$ cat src/rtl/capture_reader.sv
// Receives the capture stage's framed serial dump into a host-readable byte buffer.
// Requests the dump with a one-cycle sbf pulse and reports byte count and errors.
module capture_reader #(
    parameter int NBYTES  = 32,
    parameter int AW      = 5,
    parameter int TIMEOUT = 64
) (
    input  logic          clk,
    input  logic          reset,
    input  logic          arm,
    input  logic          trd,
    input  logic          cd,
    input  logic          sd,
    output logic          sbf,
    input  logic [AW-1:0] rd_addr,
    output logic [7:0]    rd_data,
    output logic          busy,
    output logic          done,
    output logic [AW:0]   byte_count,
    output logic          frame_err,
    output logic          timeout_err
);

    typedef enum logic [2:0] {
        S_IDLE,
        S_REQ,
        S_WAIT,
        S_DATA,
        S_STOP,
        S_DONE
    } state_t;

    localparam int IW = $clog2(TIMEOUT + 1);
    localparam logic [AW:0]   NB_W = (AW + 1)'(NBYTES);
    localparam logic [IW-1:0] TO_W = IW'(TIMEOUT);

    state_t        state_q, state_d;
    logic          sbf_q, sbf_d;
    logic          busy_q, busy_d;
    logic          done_q, done_d;
    logic [AW:0]   byte_count_q, byte_count_d;
    logic          frame_err_q, frame_err_d;
    logic          timeout_err_q, timeout_err_d;
    logic [2:0]    bit_idx_q, bit_idx_d;
    logic [IW-1:0] idle_cnt_q, idle_cnt_d;
    logic [7:0]    shreg_q, shreg_d;
    logic [7:0]    rd_data_q;
    logic          we;

    logic [7:0] buf_mem [2**AW];

    always_comb begin
        state_d       = state_q;
        sbf_d         = sbf_q;
        busy_d        = busy_q;
        done_d        = done_q;
        byte_count_d  = byte_count_q;
        frame_err_d   = frame_err_q;
        timeout_err_d = timeout_err_q;
        bit_idx_d     = bit_idx_q;
        idle_cnt_d    = idle_cnt_q;
        shreg_d       = shreg_q;
        we            = 1'b0;

        unique case (state_q)
            S_IDLE, S_DONE: begin
                if (arm && trd) begin
                    state_d       = S_REQ;
                    sbf_d         = 1'b1;
                    busy_d        = 1'b1;
                    done_d        = 1'b0;
                    byte_count_d  = '0;
                    frame_err_d   = 1'b0;
                    timeout_err_d = 1'b0;
                    idle_cnt_d    = '0;
                end
            end
            S_REQ: begin
                sbf_d      = 1'b0;
                idle_cnt_d = '0;
                state_d    = S_WAIT;
            end
            S_WAIT: begin
                if (!sd) begin
                    state_d    = S_DATA;
                    bit_idx_d  = '0;
                    idle_cnt_d = '0;
                end else if (cd) begin
                    state_d = S_DONE;
                    done_d  = 1'b1;
                    busy_d  = 1'b0;
                end else begin
                    idle_cnt_d = idle_cnt_q + 1'b1;
                    if (idle_cnt_d == TO_W) begin
                        state_d       = S_DONE;
                        done_d        = 1'b1;
                        busy_d        = 1'b0;
                        timeout_err_d = 1'b1;
                    end
                end
            end
            S_DATA: begin
                shreg_d   = {shreg_q[6:0], sd};
                bit_idx_d = bit_idx_q + 1'b1;
                if (bit_idx_q == 3'd7) begin
                    state_d = S_STOP;
                end
            end
            S_STOP: begin
                idle_cnt_d = '0;
                if (sd) begin
                    we           = 1'b1;
                    byte_count_d = byte_count_q + 1'b1;
                    if (byte_count_d == NB_W) begin
                        state_d = S_DONE;
                        done_d  = 1'b1;
                        busy_d  = 1'b0;
                    end else begin
                        state_d = S_WAIT;
                    end
                end else begin
                    // a low stop bit is consumed here, never taken as a start bit
                    frame_err_d = 1'b1;
                    state_d     = S_WAIT;
                end
            end
            default: state_d = S_IDLE;
        endcase
    end

    always_ff @(posedge clk or posedge reset) begin
        if (reset) begin
            state_q       <= S_IDLE;
            sbf_q         <= 1'b0;
            busy_q        <= 1'b0;
            done_q        <= 1'b0;
            byte_count_q  <= '0;
            frame_err_q   <= 1'b0;
            timeout_err_q <= 1'b0;
            bit_idx_q     <= '0;
            idle_cnt_q    <= '0;
            shreg_q       <= '0;
            rd_data_q     <= '0;
        end else begin
            state_q       <= state_d;
            sbf_q         <= sbf_d;
            busy_q        <= busy_d;
            done_q        <= done_d;
            byte_count_q  <= byte_count_d;
            frame_err_q   <= frame_err_d;
            timeout_err_q <= timeout_err_d;
            bit_idx_q     <= bit_idx_d;
            idle_cnt_q    <= idle_cnt_d;
            shreg_q       <= shreg_d;
            rd_data_q     <= buf_mem[rd_addr];
        end
    end

    always_ff @(posedge clk) begin
        if (we) begin
            buf_mem[byte_count_q[AW-1:0]] <= shreg_q;
        end
    end

    assign sbf         = sbf_q;
    assign busy        = busy_q;
    assign done        = done_q;
    assign byte_count  = byte_count_q;
    assign frame_err   = frame_err_q;
    assign timeout_err = timeout_err_q;
    assign rd_data     = rd_data_q;

endmodule

$ cat config.mk
export PLATFORM = asap7
export DESIGN_NAME = capture_reader
export DESIGN_NICKNAME = d
export VERILOG_FILES = /design/src/rtl/capture_reader.sv
export SDC_FILE = /design/constraint.sdc
export NUM_CORES = 1
export LEC_CHECK = 0
export BUFFER_PORTS_ARGS = -buffer_cell BUFx4_ASAP7_75t_R
export CORE_UTILIZATION = 37
export CORNER = TC
export CTS_CLUSTER_SIZE = 24
export DETAILED_ROUTE_END_ITERATION = 8
export SYNTH_ARGS = -nofsm -noshare
export SYNTH_HDL_FRONTEND = slang
export SYNTH_SLANG_ARGS = --single-unit
$ cat constraint.sdc
# times in ps, capacitances in fF
create_clock -name clk -period 580 [get_ports clk]
set_input_delay 29 -clock clk [delete_from_list [all_inputs] [get_ports clk]]
set_output_delay 29 -clock clk [all_outputs]
set_load 0.5 [all_outputs]
$ cat asap7_excerpts/config.mk
# Excerpt of asap7/config.mk
# A value set with ?= is a default, which the design's own settings replace.
export DONT_USE_CELLS          = *x1p*_ASAP7* *xp*_ASAP7*
export DONT_USE_CELLS          += SDF* ICG*
export MIN_ROUTING_LAYER       ?= M2
export MIN_CLK_ROUTING_LAYER   ?= M4
export MAX_ROUTING_LAYER       ?= M7
$ cat asap7_excerpts/tech.lef
# Excerpt of asap7/lef/asap7_tech_1x_201209.lef
LAYER M2
  TYPE ROUTING ;
  DIRECTION HORIZONTAL ;
  WIDTH 0.018 ;
  PITCH 0.045 0.036 ;
END M2
LAYER M3
  TYPE ROUTING ;
  DIRECTION VERTICAL ;
  PITCH 0.036 ;
  WIDTH 0.018 ;
END M3
LAYER M4
  TYPE ROUTING ;
  DIRECTION HORIZONTAL ;
  PITCH 0.048 ;
  WIDTH 0.024 ;
END M4
LAYER M5
  TYPE ROUTING ;
  DIRECTION VERTICAL ;
  PITCH 0.048 ;
  WIDTH 0.024 ;
END M5
LAYER M6
  TYPE ROUTING ;
  DIRECTION HORIZONTAL ;
  PITCH 0.064 ;
  WIDTH 0.032 ;
END M6
LAYER M7
  TYPE ROUTING ;
  DIRECTION VERTICAL ;
  PITCH 0.064 ;
  WIDTH 0.032 ;
  TYPE ROUTING ;
  DIRECTION VERTICAL ;
END M7
# Excerpt of asap7/lef/asap7sc7p5t_28_R_1x_220121a.lef
SITE asap7sc7p5t
  CLASS CORE ;
  SIZE 0.054 BY 0.270 ;
END asap7sc7p5t
$ cat asap7_excerpts/setRC.tcl
# Excerpt of asap7/setRC.tcl
# kohm/um and fF/um, for estimates until the routed wires are extracted.
set_layer_rc -layer M2 -resistance 4.62311E-02 -capacitance 1.84542E-01
set_layer_rc -layer M3 -resistance 3.63251E-02 -capacitance 1.53955E-01
set_layer_rc -layer M4 -resistance 2.03083E-02 -capacitance 1.89434E-01
set_layer_rc -layer M5 -resistance 1.93005E-02 -capacitance 1.71593E-01
set_layer_rc -layer M6 -resistance 1.18619E-02 -capacitance 1.76146E-01
set_layer_rc -layer M7 -resistance 1.25311E-02 -capacitance 1.47030E-01
set_wire_rc -signal -resistance 3.23151E-02 -capacitance 1.73323E-01
set_wire_rc -clock -resistance 5.13971E-02 -capacitance 1.44549E-01
$ cat asap7_excerpts/cells.lib
/* Parts of the Liberty data used for synthesis and timing (excerpt, values as in the source). It
   holds, for a selection of cell families, the type with the most instances after synthesis of run
   1. Some cells of the worst setup path after synthesis of run 1 are included. Some of that path's
   arcs have their delay table, with only the index points near the path's slews and loads. Of an
   arc's conditions, only those that set its delay on the path are kept. The other tables are
   samples, cut to their first index points. Units and nominal conditions, the same in each file,
   are given once. Everything else is left out. */
/* asap7/lib/NLDM/asap7sc7p5t_AO_RVT_TT_nldm_211120.lib.gz */
library (asap7sc7p5t_AO_RVT_TT_nldm_211120) {
  delay_model : table_lookup;
  capacitive_load_unit (1,ff);
  leakage_power_unit : "1pW";
  time_unit : "1ps";
  voltage_unit : "1V";
  nom_temperature : 25;
  nom_voltage : 0.7;
  operating_conditions (PVT_0P7V_25C) {
    process : 1;
    temperature : 25;
    voltage : 0.7;
  }
  lu_table_template (delay_template_7x7_x1) {
    variable_1 : input_net_transition;
    variable_2 : total_output_net_capacitance;
  }
  cell (AOI21x1_ASAP7_75t_R) {
    area : 0.11664;
    leakage_power () {
      value : 126.959;
    }
    pin (Y) {
      direction : output;
      function : "(!A1 * !B) + (!A2 * !B)";
      timing () {
        related_pin : "B";
        timing_sense : negative_unate;
        timing_type : combinational;
        when : "(A1 * !A2)";
        cell_rise (delay_template_7x7_x1) {
          index_1 ("10, 20, 40");
          index_2 ("0.36, 0.72");
          values ( \
            "10.3047, 11.7541", \
            "13.0771, 14.8806", \
            "16.8376, 19.17" \
          );
        }
      }
    }
    pin (A1) {
      direction : input;
      capacitance : 1.11252;
    }
    pin (A2) {
      direction : input;
      capacitance : 0.963289;
    }
    pin (B) {
      direction : input;
      capacitance : 1.13437;
    }
  }
}
/* asap7/lib/NLDM/asap7sc7p5t_INVBUF_RVT_TT_nldm_220122.lib.gz */
library (asap7sc7p5t_INVBUF_RVT_TT_nldm_211120) {
  lu_table_template (delay_template_7x7_x1) {
    variable_1 : input_net_transition;
    variable_2 : total_output_net_capacitance;
  }
  cell (BUFx3_ASAP7_75t_R) {
    area : 0.08748;
    pin (Y) {
      direction : output;
      function : "A";
      timing () {
        related_pin : "A";
        timing_sense : positive_unate;
        timing_type : combinational;
        cell_fall (delay_template_7x7_x1) {
          index_1 ("10, 20, 40");
          index_2 ("2.88, 5.76");
          values ( \
            "20.5664, 24.3236", \
            "24.2364, 27.9728", \
            "30.5576, 34.4179" \
          );
        }
      }
    }
    pin (A) {
      direction : input;
      capacitance : 0.62959;
    }
  }
  cell (INVx1_ASAP7_75t_R) {
    area : 0.04374;
    leakage_power () {
      value : 51.1588;
    }
    pin (Y) {
      direction : output;
      function : "!A";
    }
    pin (A) {
      direction : input;
      capacitance : 0.619928;
    }
  }
  cell (INVx2_ASAP7_75t_R) {
    area : 0.05832;
    pin (Y) {
      direction : output;
      function : "!A";
      timing () {
        related_pin : "A";
        timing_sense : negative_unate;
        timing_type : combinational;
        cell_fall (delay_template_7x7_x1) {
          index_1 ("40, 80, 160");
          index_2 ("1.44, 2.88, 5.76");
          values ( \
            "12.5998, 17.2747, 24.2315", \
            "16.4394, 22.9061, 32.6405", \
            "21.1929, 30.1373, 43.4081" \
          );
        }
      }
    }
    pin (A) {
      direction : input;
      capacitance : 1.19281;
    }
  }
}
/* asap7/lib/NLDM/asap7sc7p5t_OA_RVT_TT_nldm_211120.lib.gz */
library (asap7sc7p5t_OA_RVT_TT_nldm_211120) {
  lu_table_template (delay_template_7x7_x1) {
    variable_1 : input_net_transition;
    variable_2 : total_output_net_capacitance;
  }
  cell (OA21x2_ASAP7_75t_R) {
    area : 0.10206;
    pin (Y) {
      direction : output;
      function : "(A1 * B) + (A2 * B)";
      timing () {
        related_pin : "A2";
        timing_sense : positive_unate;
        timing_type : combinational;
        cell_fall (delay_template_7x7_x1) {
          index_1 ("10, 20, 40");
          index_2 ("1.44, 2.88");
          values ( \
            "25.1128, 28.5773", \
            "28.2634, 31.7266", \
            "34.282, 37.7652" \
          );
        }
      }
    }
    pin (A1) {
      direction : input;
      capacitance : 0.554684;
    }
    pin (A2) {
      direction : input;
      capacitance : 0.584891;
    }
    pin (B) {
      direction : input;
      capacitance : 0.572654;
    }
  }
}
/* asap7/lib/NLDM/asap7sc7p5t_SEQ_RVT_TT_nldm_220123.lib */
library (asap7sc7p5t_SEQ_RVT_TT_nldm_220123) {
  power_lut_template (passive_power_template_7x1) {
    variable_1 : input_transition_time;
  }
  cell (DFFHQNx1_ASAP7_75t_R) {
    area : 0.2916;
    leakage_power () {
      value : 229.737;
    }
    pin (QN) {
      direction : output;
      function : "IQN";
    }
    pin (CLK) {
      direction : input;
      capacitance : 0.474736;
      internal_power () {
        when : "(!D * !QN)";
        fall_power (passive_power_template_7x1) {
          index_1 ("5, 10");
          values ( \
            "0.573837, 0.570405" \
          );
        }
      }
    }
    pin (D) {
      direction : input;
      capacitance : 0.558822;
    }
    ff (IQN,IQNN) {
      clocked_on : "CLK";
      next_state : "!D";
    }
  }
}
/* asap7/lib/NLDM/asap7sc7p5t_SIMPLE_RVT_TT_nldm_211120.lib.gz */
library (asap7sc7p5t_SIMPLE_RVT_TT_nldm_211120) {
  lu_table_template (delay_template_7x7_x1) {
    variable_1 : input_net_transition;
    variable_2 : total_output_net_capacitance;
  }
  cell (AND2x2_ASAP7_75t_R) {
    area : 0.08748;
    leakage_power () {
      value : 149.786;
    }
    pin (Y) {
      direction : output;
      function : "(A * B)";
    }
    pin (A) {
      direction : input;
      capacitance : 0.483326;
    }
    pin (B) {
      direction : input;
      capacitance : 0.526322;
    }
  }
  cell (OR5x1_ASAP7_75t_R) {
    area : 0.11664;
    pin (Y) {
      direction : output;
      function : "(A) + (B) + (C) + (D) + (E)";
      timing () {
        related_pin : "E";
        timing_sense : positive_unate;
        timing_type : combinational;
        cell_fall (delay_template_7x7_x1) {
          index_1 ("20, 40, 80");
          index_2 ("0.72, 1.44");
          values ( \
            "48.4148, 52.9409", \
            "51.6454, 56.1852", \
            "56.4926, 61.1164" \
          );
        }
      }
    }
    pin (A) {
      direction : input;
      capacitance : 0.516661;
    }
    pin (B) {
      direction : input;
      capacitance : 0.469667;
    }
    pin (C) {
      direction : input;
      capacitance : 0.468006;
    }
    pin (D) {
      direction : input;
      capacitance : 0.468636;
    }
    pin (E) {
      direction : input;
      capacitance : 0.505944;
    }
  }
}
# Word level (Yosys, flattened, before mapping)
# Memories as Yosys holds them, arrays and structs flattened. A register that Yosys moved wholly into a read port is not among the register bits.
# Cells that the tools add are included.
# totals
register_bits,32
mem_bits_rw,256
out_inout_bits,19
memories,1
# memory_table
name,words,word_bits,rd,rd_ports_with_merged_regs,wr,line_no,rtl
buf_mem,32,8,1,1,1,50,logic [7:0] buf_mem [2**AW];
# classes
n_addsub,3
n_eq_ne,20
n_mux,41
n_reduce_logical,18
# op_table
op,n
$mux W3,8
$mux W7,3
$pmux W7 S3,1
$mux W1,19
$ne A2 B2 Y1 const B,9
$pmux W3 S5,1
$mux W6,2
$pmux W6 S2,1
$reduce_and A3 Y1,4
$eq A3 B3 Y1 const B,3
$reduce_bool A2 Y1,4
$add A7 B1 Y7 const B,1
$eq A7 B7 Y1 const B,1
$add A6 B1 Y6 const B,1
$eq A3 B2 Y1 const B,2
$eq A6 B6 Y1 const B,1
$ne A3 B3 Y1 const B,2
$pmux W1 S2,3
$pmux W1 S3,2
$pmux W3 S2,1
$reduce_and A6 Y1,1
$reduce_bool A3 Y1,2
$reduce_and A5 Y1,1
$ne A4 B4 Y1 const B,1
other kinds (6),8

# Longest topological paths before layout
# Gate-level depths: netlist of run 1.
# depth
ltp_word,6
ltp_mapped,9
mapped_depth_nobuf,5

# Worst setup path before layout of run 1
# No wires, ideal clock.
# synth_timing
kind,register to register
start,register state_q[0]
end,memory buf_mem[1][4]
t_arrival_ps,279.1
required_time_ps,559.1
path_slack_ps,280.0
path_stages_with_launch,8
path_buffers,2
period_less_slack_ps,300.0
path_cell_list,DFFASRHQNx1 INVx2 BUFx3 OR4x1 OR5x1 BUFx2 OA21x2 AOI21x1
# synth_between
elab_chain_cells,4
# synth_rtl
element,line_no,rtl
start: declaration,37,"state_t state_q, state_d;"
start signal: assignment,145,state_q <= state_d;
$eq A3 B3 Y1,65,unique case (state_q)
$mux W1,65,
$mux W1,160,if (we) begin
$mux W1 (not written as such),161,buf_mem[byte_count_q[AW-1:0]] <= shreg_q;
end: declaration,50,
# Every way passes these cells.

# Worst setup path in the final report of run 1
# layout_timing
start,register state_q[2]
end,memory buf_mem[17][0]
# Same word-level chain as after synthesis.

# The excerpt's cells in the synthesized netlist of run 1
# synth_cells_by_type
cell,n,total_area_um2
AOI21x1,274,31.959
DFFHQNx1,256,74.650
AND2x2,183,16.009
INVx1,164,7.173
BUFx3,35,3.062
OA21x2,32,3.266
OR5x1,5,0.583
INVx2,2,0.117
types not in the excerpt (29),708,80.802
all cells,1659,217.621

# Worst setup path after synthesis of run 1, arc by arc
# No wires, ideal clock.
# synth_path_start
kind,register to register
launch_clock_arrival_ps,0.0
# synth_path_arcs
cell,arc,edge_in_out,in_slew_ps,fanout,output_load_fF,cell_delay_ps
DFFASRHQNx1,CLK->QN,rise->rise,0.0,5,4.08,69.1
INVx2,A->Y,rise->fall,49.3,2,1.18,12.6
BUFx3,A->Y,fall->fall,14.1,10,5.67,25.7
OR4x1,B->Y,fall->fall,17.3,6,4.61,54.2
OR5x1,E->Y,fall->fall,39.7,1,0.53,50.4
BUFx2,A->Y,fall->fall,14.9,8,4.68,28.2
OA21x2,A2->Y,fall->fall,20.2,1,1.13,27.6
AOI21x1,B->Y,fall->rise,10.4,1,0.56,11.2
# synth_capture
t_arrival_ps,279.1
required_time_ps,559.1
path_slack_ps,280.0

==> results of run 1 <==
==> how the worst max path moves through the flow <==
stage	start	to	slack, ps	cells after the start
finish	state_q[2]$_DFFE_PP0P_	buf_mem[17][0]$_DFFE_PP_	117	6
CTS	state_q[0]$_DFFE_PP0P_	buf_mem[9][4]$_DFFE_PP_	129	6
floorplan	state_q[0]$_DFFE_PP0P_	buf_mem[1][4]$_DFFE_PP_	280	7
global placement	state_q[0]$_DFFE_PP0P_	buf_mem[9][5]$_DFFE_PP_	144	6
global route	state_q[0]$_DFFE_PP0P_	buf_mem[9][4]$_DFFE_PP_	106	6
detailed placement	state_q[0]$_DFFE_PP0P_	buf_mem[9][1]$_DFFE_PP_	138	6
==> power groups by stage <==
stage	clock [µW]	sequential, µW	combinational, µW
6_report	467	788	444
5_1_grt	486	792	463
4_1_cts	470	789	443
3_5_place_dp	0	808	440
3_3_place_gp	0	806	439
2_1_floorplan	0	738	435
==> cell usage after synthesis, drive strengths merged <==
cell / instances / area share [%]
AOI21: 274 / 15
DFFHQN: 256 / 34
AND2: 183 / 7.4
INV: 167 / 3.4
NAND2: 158 / 6.4
BUF: 136 / 4.9
OA211: 131 / 7.0
AND3: 114 / 4.6
OR3: 51 / 2.1
DFFASRHQN: 40 / 7.0
OA21: 32 / 1.5
OR4: 29 / 1.4
AO211: 12 / 1.3
AO21: 10 / 0.40
AO221: 9 / 0.60
AO33: 8 / 0.54
NOR2: 8 / 0.32
OAI21: 7 / 0.38
AND5: 6 / 0.40
AND4: 5 / 0.23
OR2: 5 / 0.20
OR5: 5 / 0.27
AO31: 2 / 0.21
AO32: 2 / 0.11
NOR3: 2 / 0.15
AO22: 1 / 0.060
AOI211: 1 / 0.080
AOI22: 1 / 0.067
OAI22: 1 / 0.067
TIEHI: 1 / 0.020
XNOR2: 1 / 0.074
XOR2: 1 / 0.074
==> kinds of logic (layout without fill, tap and decap cells) <==
family / count (synthesis) / after routing
other cells: 1 / 40
compound gates: 491 / 491
simple gates: 566 / 566
xor+xnor: 2 / 2
buf+inv: 303 / 256
flops: 296 / 296
==> through the flow <==
stage | hold WS (ps) | utilization, % | std cells | area, µm²
after floorplan | 39.7 | - | 1698 | 219
after global placement | 52.7 | 37.6 | 1789 | 219
after detailed placement | 53.3 | 37.6 | 1789 | 219
after CTS | 1.15 | 39.0 | 1829 | 227
after global routing | 0.0832 | 39.0 | 1829 | 227
final | -1.95 | 39.0 | 1829 | 227
==> state kept, by name, summed over array words and instances, names as in the netlist <==
| signal | cells |
|---|---|
| buf_mem | 256 |
| rd_data | 8 |
| shreg_q | 8 |
| idle_cnt_q | 7 |
| byte_count | 6 |
| bit_idx_q | 3 |
| state_q | 3 |
| busy | 1 |
| done | 1 |
| frame_err | 1 |
| sbf | 1 |
| timeout_err | 1 |
==> metal layers <==
| layer | track usage, % | up-vias | share of wire (%) |
|---|---|---|---|
| M4 | 1.03 | 60 | 6.8 |
| M7 | 0 | - | 0 |
| M2 | 20.8 | 8297 | 41 |
| M5 | 0.985 | 0 | 1.1 |
| M3 | 18.4 | 700 | 51 |
| M1 | - | 5557 | - |
| M6 | 0 | 0 | 0 |
==> critical path: cells and delay by family (launching register included) <==
family | cells | cell delay (ps)
AND/OR/NAND/NOR | 2 | 123
AO/OA/AOI/OAI | 3 | 130
buffers and inverters | 1 | 56
flip-flops | 1 | 116
==> layout make-up <==
type / count / share of cell area (%)
repair buffers: 57 / 2.46
well taps: 178 / 2.29
clock inverters: 8 / 0.437
tie cells: 40 / 0.771
flip-flops and latches: 296 / 39.6
multi-input cells: 1059 / 48.4
inverters: 167 / 3.25
clock buffers: 24 / 2.83
==> impl_metrics.toml, run 1 <==
[status]
status = "finished, violations left"
violations = "negative hold slack"

[die]
die_h_um = 26.3
dieArea_um2 = 689
coreArea_um2 = 581
io_pins = 30
die_w_um = 26.3
initial_core_util_pct = 37.4
rows = 89

[critical_path]
cpMostUsedCell = "AOI21x1"
crit_arrival_ps = 542
endpoint_kind = "register"
critPathKind = "reg2reg"
r2r_end = "buf_mem[17][0]$_DFFE_PP_"
rr_startpoint = "state_q[2]$_DFFE_PP0P_"
required_ps = 660
crit_chain = "OR2x2, AO21x1, AOI21x1, BUFx3, NAND2x1, AOI21x1"
setup.reg_to_reg.worst_slack_ps = 117
path_max_fanout = 43
crit_path_max_incr_delay_ps = 116
cp-start-kind = "register"
cpMaxStageDelayCell = "DFFASRHQNx1"
r2r_cells = 6

[synthesis]
synth_comb_area_leader = "compound AO/OA/AOI/OAI gates"
synthCells = 1659
syn-cell-area_um2 = 218
synth_fa_ha_area_share_pct = 0
synth_cell_types = 37
synth_compound_area_share_pct = 27.0
synth_area_per_cell_um2 = 0.131
synth_xor_area_share_pct = 0.147
ys_seq_elements = 296
yosys_warnings = 1
synthSimpleGateAreaFrac_pct = 23.3
ys_seq_area_share_pct = 41.3

[route]
wl_per_cell_um = 2.77
drt-m2-wl_mm = 2.06
route.m3.wl_mm = 2.61
routed_wl_mm = 5.07
vias_per_cell = 7.99
vias = 14600
wl_m4_um = 347
postRouteAntennaNets = 0
route.detailed.drc = 0
detail_route.iter0.violations = 415
dr.pass1.iters = 4

[pwr]
combinationalPowerShare_pct = 26.1
p_leak_uw = 0.207
p_per_area_mw_per_mm2 = 7490
ir_drop_mv = 2.79
p_int_uw = 1090
p_sw_share_pct = 35.9
p_sw_uw = 610
clkPwrFrac_pct = 27.5
power_frac_seq_pct = 46.4
power.total_uw = 1700

[placed_design]
dp_hpwl_mm = 3.46
dp_slack_ps = 138
gp_congestion = 0.563
port_buffers = 29

[timing]
period_share_pct = 79.7
setup_ws_ps = 117
skew_ps = 12.7
final_hold_viol_count = 2
tightest_slew_ps = 223
fmax_ghz = 2.16
setup_viol = 0
min_period_ps = 463
relSlewSlack_pct = 30.4
slew_viol_final = 0
rsz0062_at_grt = "false"
whs_ps = -1.95
tns_ps = 0

[job]
maxCapViolations = 0

[clock_tree]
cts_sinks = 296
cts_setup_buffers = 0
numCtsBuffers = 18
h-tree-depth = 1
clockBufferDepth = 3
clk_latency_ps = 94
root_buffer = "BUFx8"
cts_hold_buf = 8
tritoncts = "done"
clk_pin_slew_worst_paths_ps = 21
cts_resized = 0

[finish]
diodes = 0
nets = 1650
fillers = 2786
area_delta_synth_final_pct = 4.24
final_common_cell = "AOI21x1"
final_cell_mix = "AOI21x1 (274), DFFHQNx1 (256), AND2x2 (183), INVx1 (164), NAND2x1 (158)"
register_area_um2 = 89.8
drive_gt1_share_pct = 28.3
multi_input_area_um2 = 110

[grt]
grt_pass1_wl_mm = 7.49
track_usage_pct = 8.56
grt_pass1_vias = 13000
grt_max_degree = 76
grt_overflow = 0

[min_path]
min_path_type = "in2async"
(Power assumes the default switching activity.)
==> run 2: changes to the inputs <==
ABC_AREA = 1   (was unset)
clock period = 390 ps   (was 580 ps; I/O delays follow)
==> run 2 against run 1 <==
  * The run now ends clean
  * Highest routed layer unchanged
  * Power up 75%
  * Cell area up 18%
  * Via count up 16%
==> impl_metrics.toml, run 2 <==
[route]
dr.pass1.iters = 4
route.detailed.drc = 0
vias = 16900
detail_route.iter0.violations = 221
wl_m4_um = 381
postRouteAntennaNets = 0
route.m3.wl_mm = 2.74
top_layer = "M5"
drt-m2-wl_mm = 2.40
vias_per_cell = 7.00
routed_wl_mm = 5.58
wl_per_cell_um = 2.31

[finish]
utilization_pct = 39.0
fillers = 3376
largest_reg_flops = 256
area_delta_synth_final_pct = 4.87
final_common_cell = "NOR2x1"
final_cell_mix = "NOR2x1 (435), AOI21x1 (354), NAND2x1 (343), INVx1 (300), DFFHQNx1 (256)"
drive_gt1_share_pct = 10.4
diodes = 0
nets = 2170

[pwr]
ir_drop_mv = 3.99
p_per_area_mw_per_mm2 = 11100
p_leak_uw = 0.236
power.total_uw = 2970

[clock_tree]
h-tree-depth = 1
tritoncts = "done"
cts_sinks = 296
clk_pin_slew_worst_paths_ps = 16
cts_setup_buffers = 0
cts_resized = 0
root_buffer = "BUFx8"
clockBufferDepth = 3
numCtsBuffers = 18
clk_latency_ps = 91

[critical_path]
endpoint = "buf_mem[23][2]$_DFFE_PP_"
crit_path_max_incr_delay_ps = 86
r2r_end = "buf_mem[23][2]$_DFFE_PP_"
setup.reg_to_reg.worst_slack_ps = 20
path_max_fanout = 31
crit_arrival_ps = 442
r2r_cells = 6
worstSetupPathDepth = 6
critPathKind = "reg2reg"
cp-start-kind = "register"
endpoint_kind = "register"
required_ps = 462
cpMaxStageDelayCell = "OR3x1"
critPathLaunch = "state_q[0]$_DFFE_PP0P_"
crit_chain = "AND3x1, NAND2x2, BUFx6f, OR3x1, NAND2x1, OA21x2"
crit_family = "simple AND/OR/NAND/NOR gates"
path_buf_inv = 1
rr_startpoint = "state_q[0]$_DFFE_PP0P_"

[placed_design]
dp_slack_ps = 27.5
dp_hpwl_mm = 3.63
gp_congestion = 0.568
port_buffers = 29

[die]
io_pins = 30
rows = 97
die_w_um = 28.3
initial_core_util_pct = 37.2
dieArea_um2 = 800
die_h_um = 28.3
coreArea_um2 = 687

[timing]
tightest_slew_ps = 189
relSlewSlack_pct = 40.9
skew_ps = 9.82
period_share_pct = 94.8
fmax_ghz = 2.70
min_period_ps = 370
setup_viol = 0
slew_viol_final = 0
whs_ps = 4.87
rsz0062_at_grt = "false"
final_hold_viol_count = 0
setup_ws_ps = 20.2
tns_ps = 0

[grt]
grt_pass1_wl_mm = 8.59
grt_pass1_vias = 15600
grt_max_degree = 71
track_usage_pct = 8.42
grt_overflow = 0

[synthesis]
synthCells = 2172
ys_seq_area_share_pct = 35.1
synth_cell_types = 28
synth_area_leader_cell = "DFFHQNx1"
syn-cell-area_um2 = 256
synth.top_cells.by_area = "DFFHQNx1 (29%), AOI21x1 (16%), NOR2x1 (15%), NAND2x1 (12%), DFFASRHQNx1 (5.9%)"
ys_seq_elements = 296
async_reset_ff_share_pct = 13.5
synth_area_per_cell_um2 = 0.118
synthMostInstantiatedCell = "NOR2x1"
yosys_warnings = 1
synthDominantCellAreaShare_pct = 29.2
synth-main-ff-cell = "DFFHQNx1"
synth_commonest_cells = "NOR2x1 (435), AOI21x1 (354), NAND2x1 (343)"

[job]
maxCapViolations = 0

[status]
status = "finished clean"

[min_path]
min_path_type = "in2reg"
## run 2: changes by cell type after synthesis, moves of 92 or more
cell	change
AND2x2	-175
AND3x1	-111
INVx1	+147
NAND2x1	+185
NOR2x1	+427
OA211x2	-131
OAI21x1	+92
## run 2: cells by family (layout without fill, tap and decap cells)
kind of cell | Yosys count | count (layout) | synth area share (%)
other | 1 | 40 | 0.0171
DFF | 296 | 296 | 35.1
and+or+nand+nor | 838 | 838 | 29.0
buffers and inverters | 479 | 439 | 10.9
AOI/OAI and AO/OA | 553 | 553 | 24.5
xor gates and xnor gates | 5 | 5 | 0.314
## run 2: layout make-up
type	instances	area [µm²]	area share, %
clock buffer	28	7.45	2.78
clock inverter	4	0.335	0.125
inverter	314	14.0	5.22
multi-input combinational	1396	138	51.4
sequential	296	89.8	33.5
tap	243	7.09	2.64
tie	40	1.75	0.653
timing repair buffer	93	9.87	3.68
## run 2: per-layer routing
metal,vias to the layer above,GRT usage (%)
M7,-,0
M3,681,17.3
M1,6607,-
M5,0,0.725
M6,0,0
M2,9562,21.3
M4,54,1.44
## run 2: repair_timing
item / 4_1_cts / 5_1_grt
endpoints found under the setup margin: 0 / 0
hold endpoints to repair: 59 / 0
hold buffers: 15 / 0
## run 2: how the worst min path moves through the flow
stage	from	to	cells after the start
2_1_floorplan	sd	shreg_q[0]$_DFFE_PP0P_	1
6_report	sd	shreg_q[0]$_DFFE_PP0P_	4
5_1_grt	sd	shreg_q[0]$_DFFE_PP0P_	4
3_5_place_dp	busy$_DFFE_PP0P_	busy$_DFFE_PP0P_	1
3_3_place_gp	busy$_DFFE_PP0P_	busy$_DFFE_PP0P_	1
4_1_cts	sd	shreg_q[0]$_DFFE_PP0P_	4
## run 2: worst reg2reg max path: cells and delay by family (launching register included)
family | cells | stage delay [ps]
AO/OA/AOI/OAI | 1 | 25
AND/OR/NAND/NOR | 4 | 216
flip-flops | 1 | 78
buffers and inverters | 1 | 35
## run 2: per-stage QoR
stage | instances | instance area [µm²]
3_3_place_gp | 2367 | 259
2_1_floorplan | 2211 | 257
6_report | 2414 | 268
3_5_place_dp | 2367 | 259
4_1_cts | 2414 | 268
5_1_grt | 2414 | 268
## run 2: where the power goes
part / total, µW / internal (µW) / switching, µW
Clock: 740 / 405 / 335
Combinational: 1050 / 325 / 723
Sequential: 1180 / 1110 / 66.7
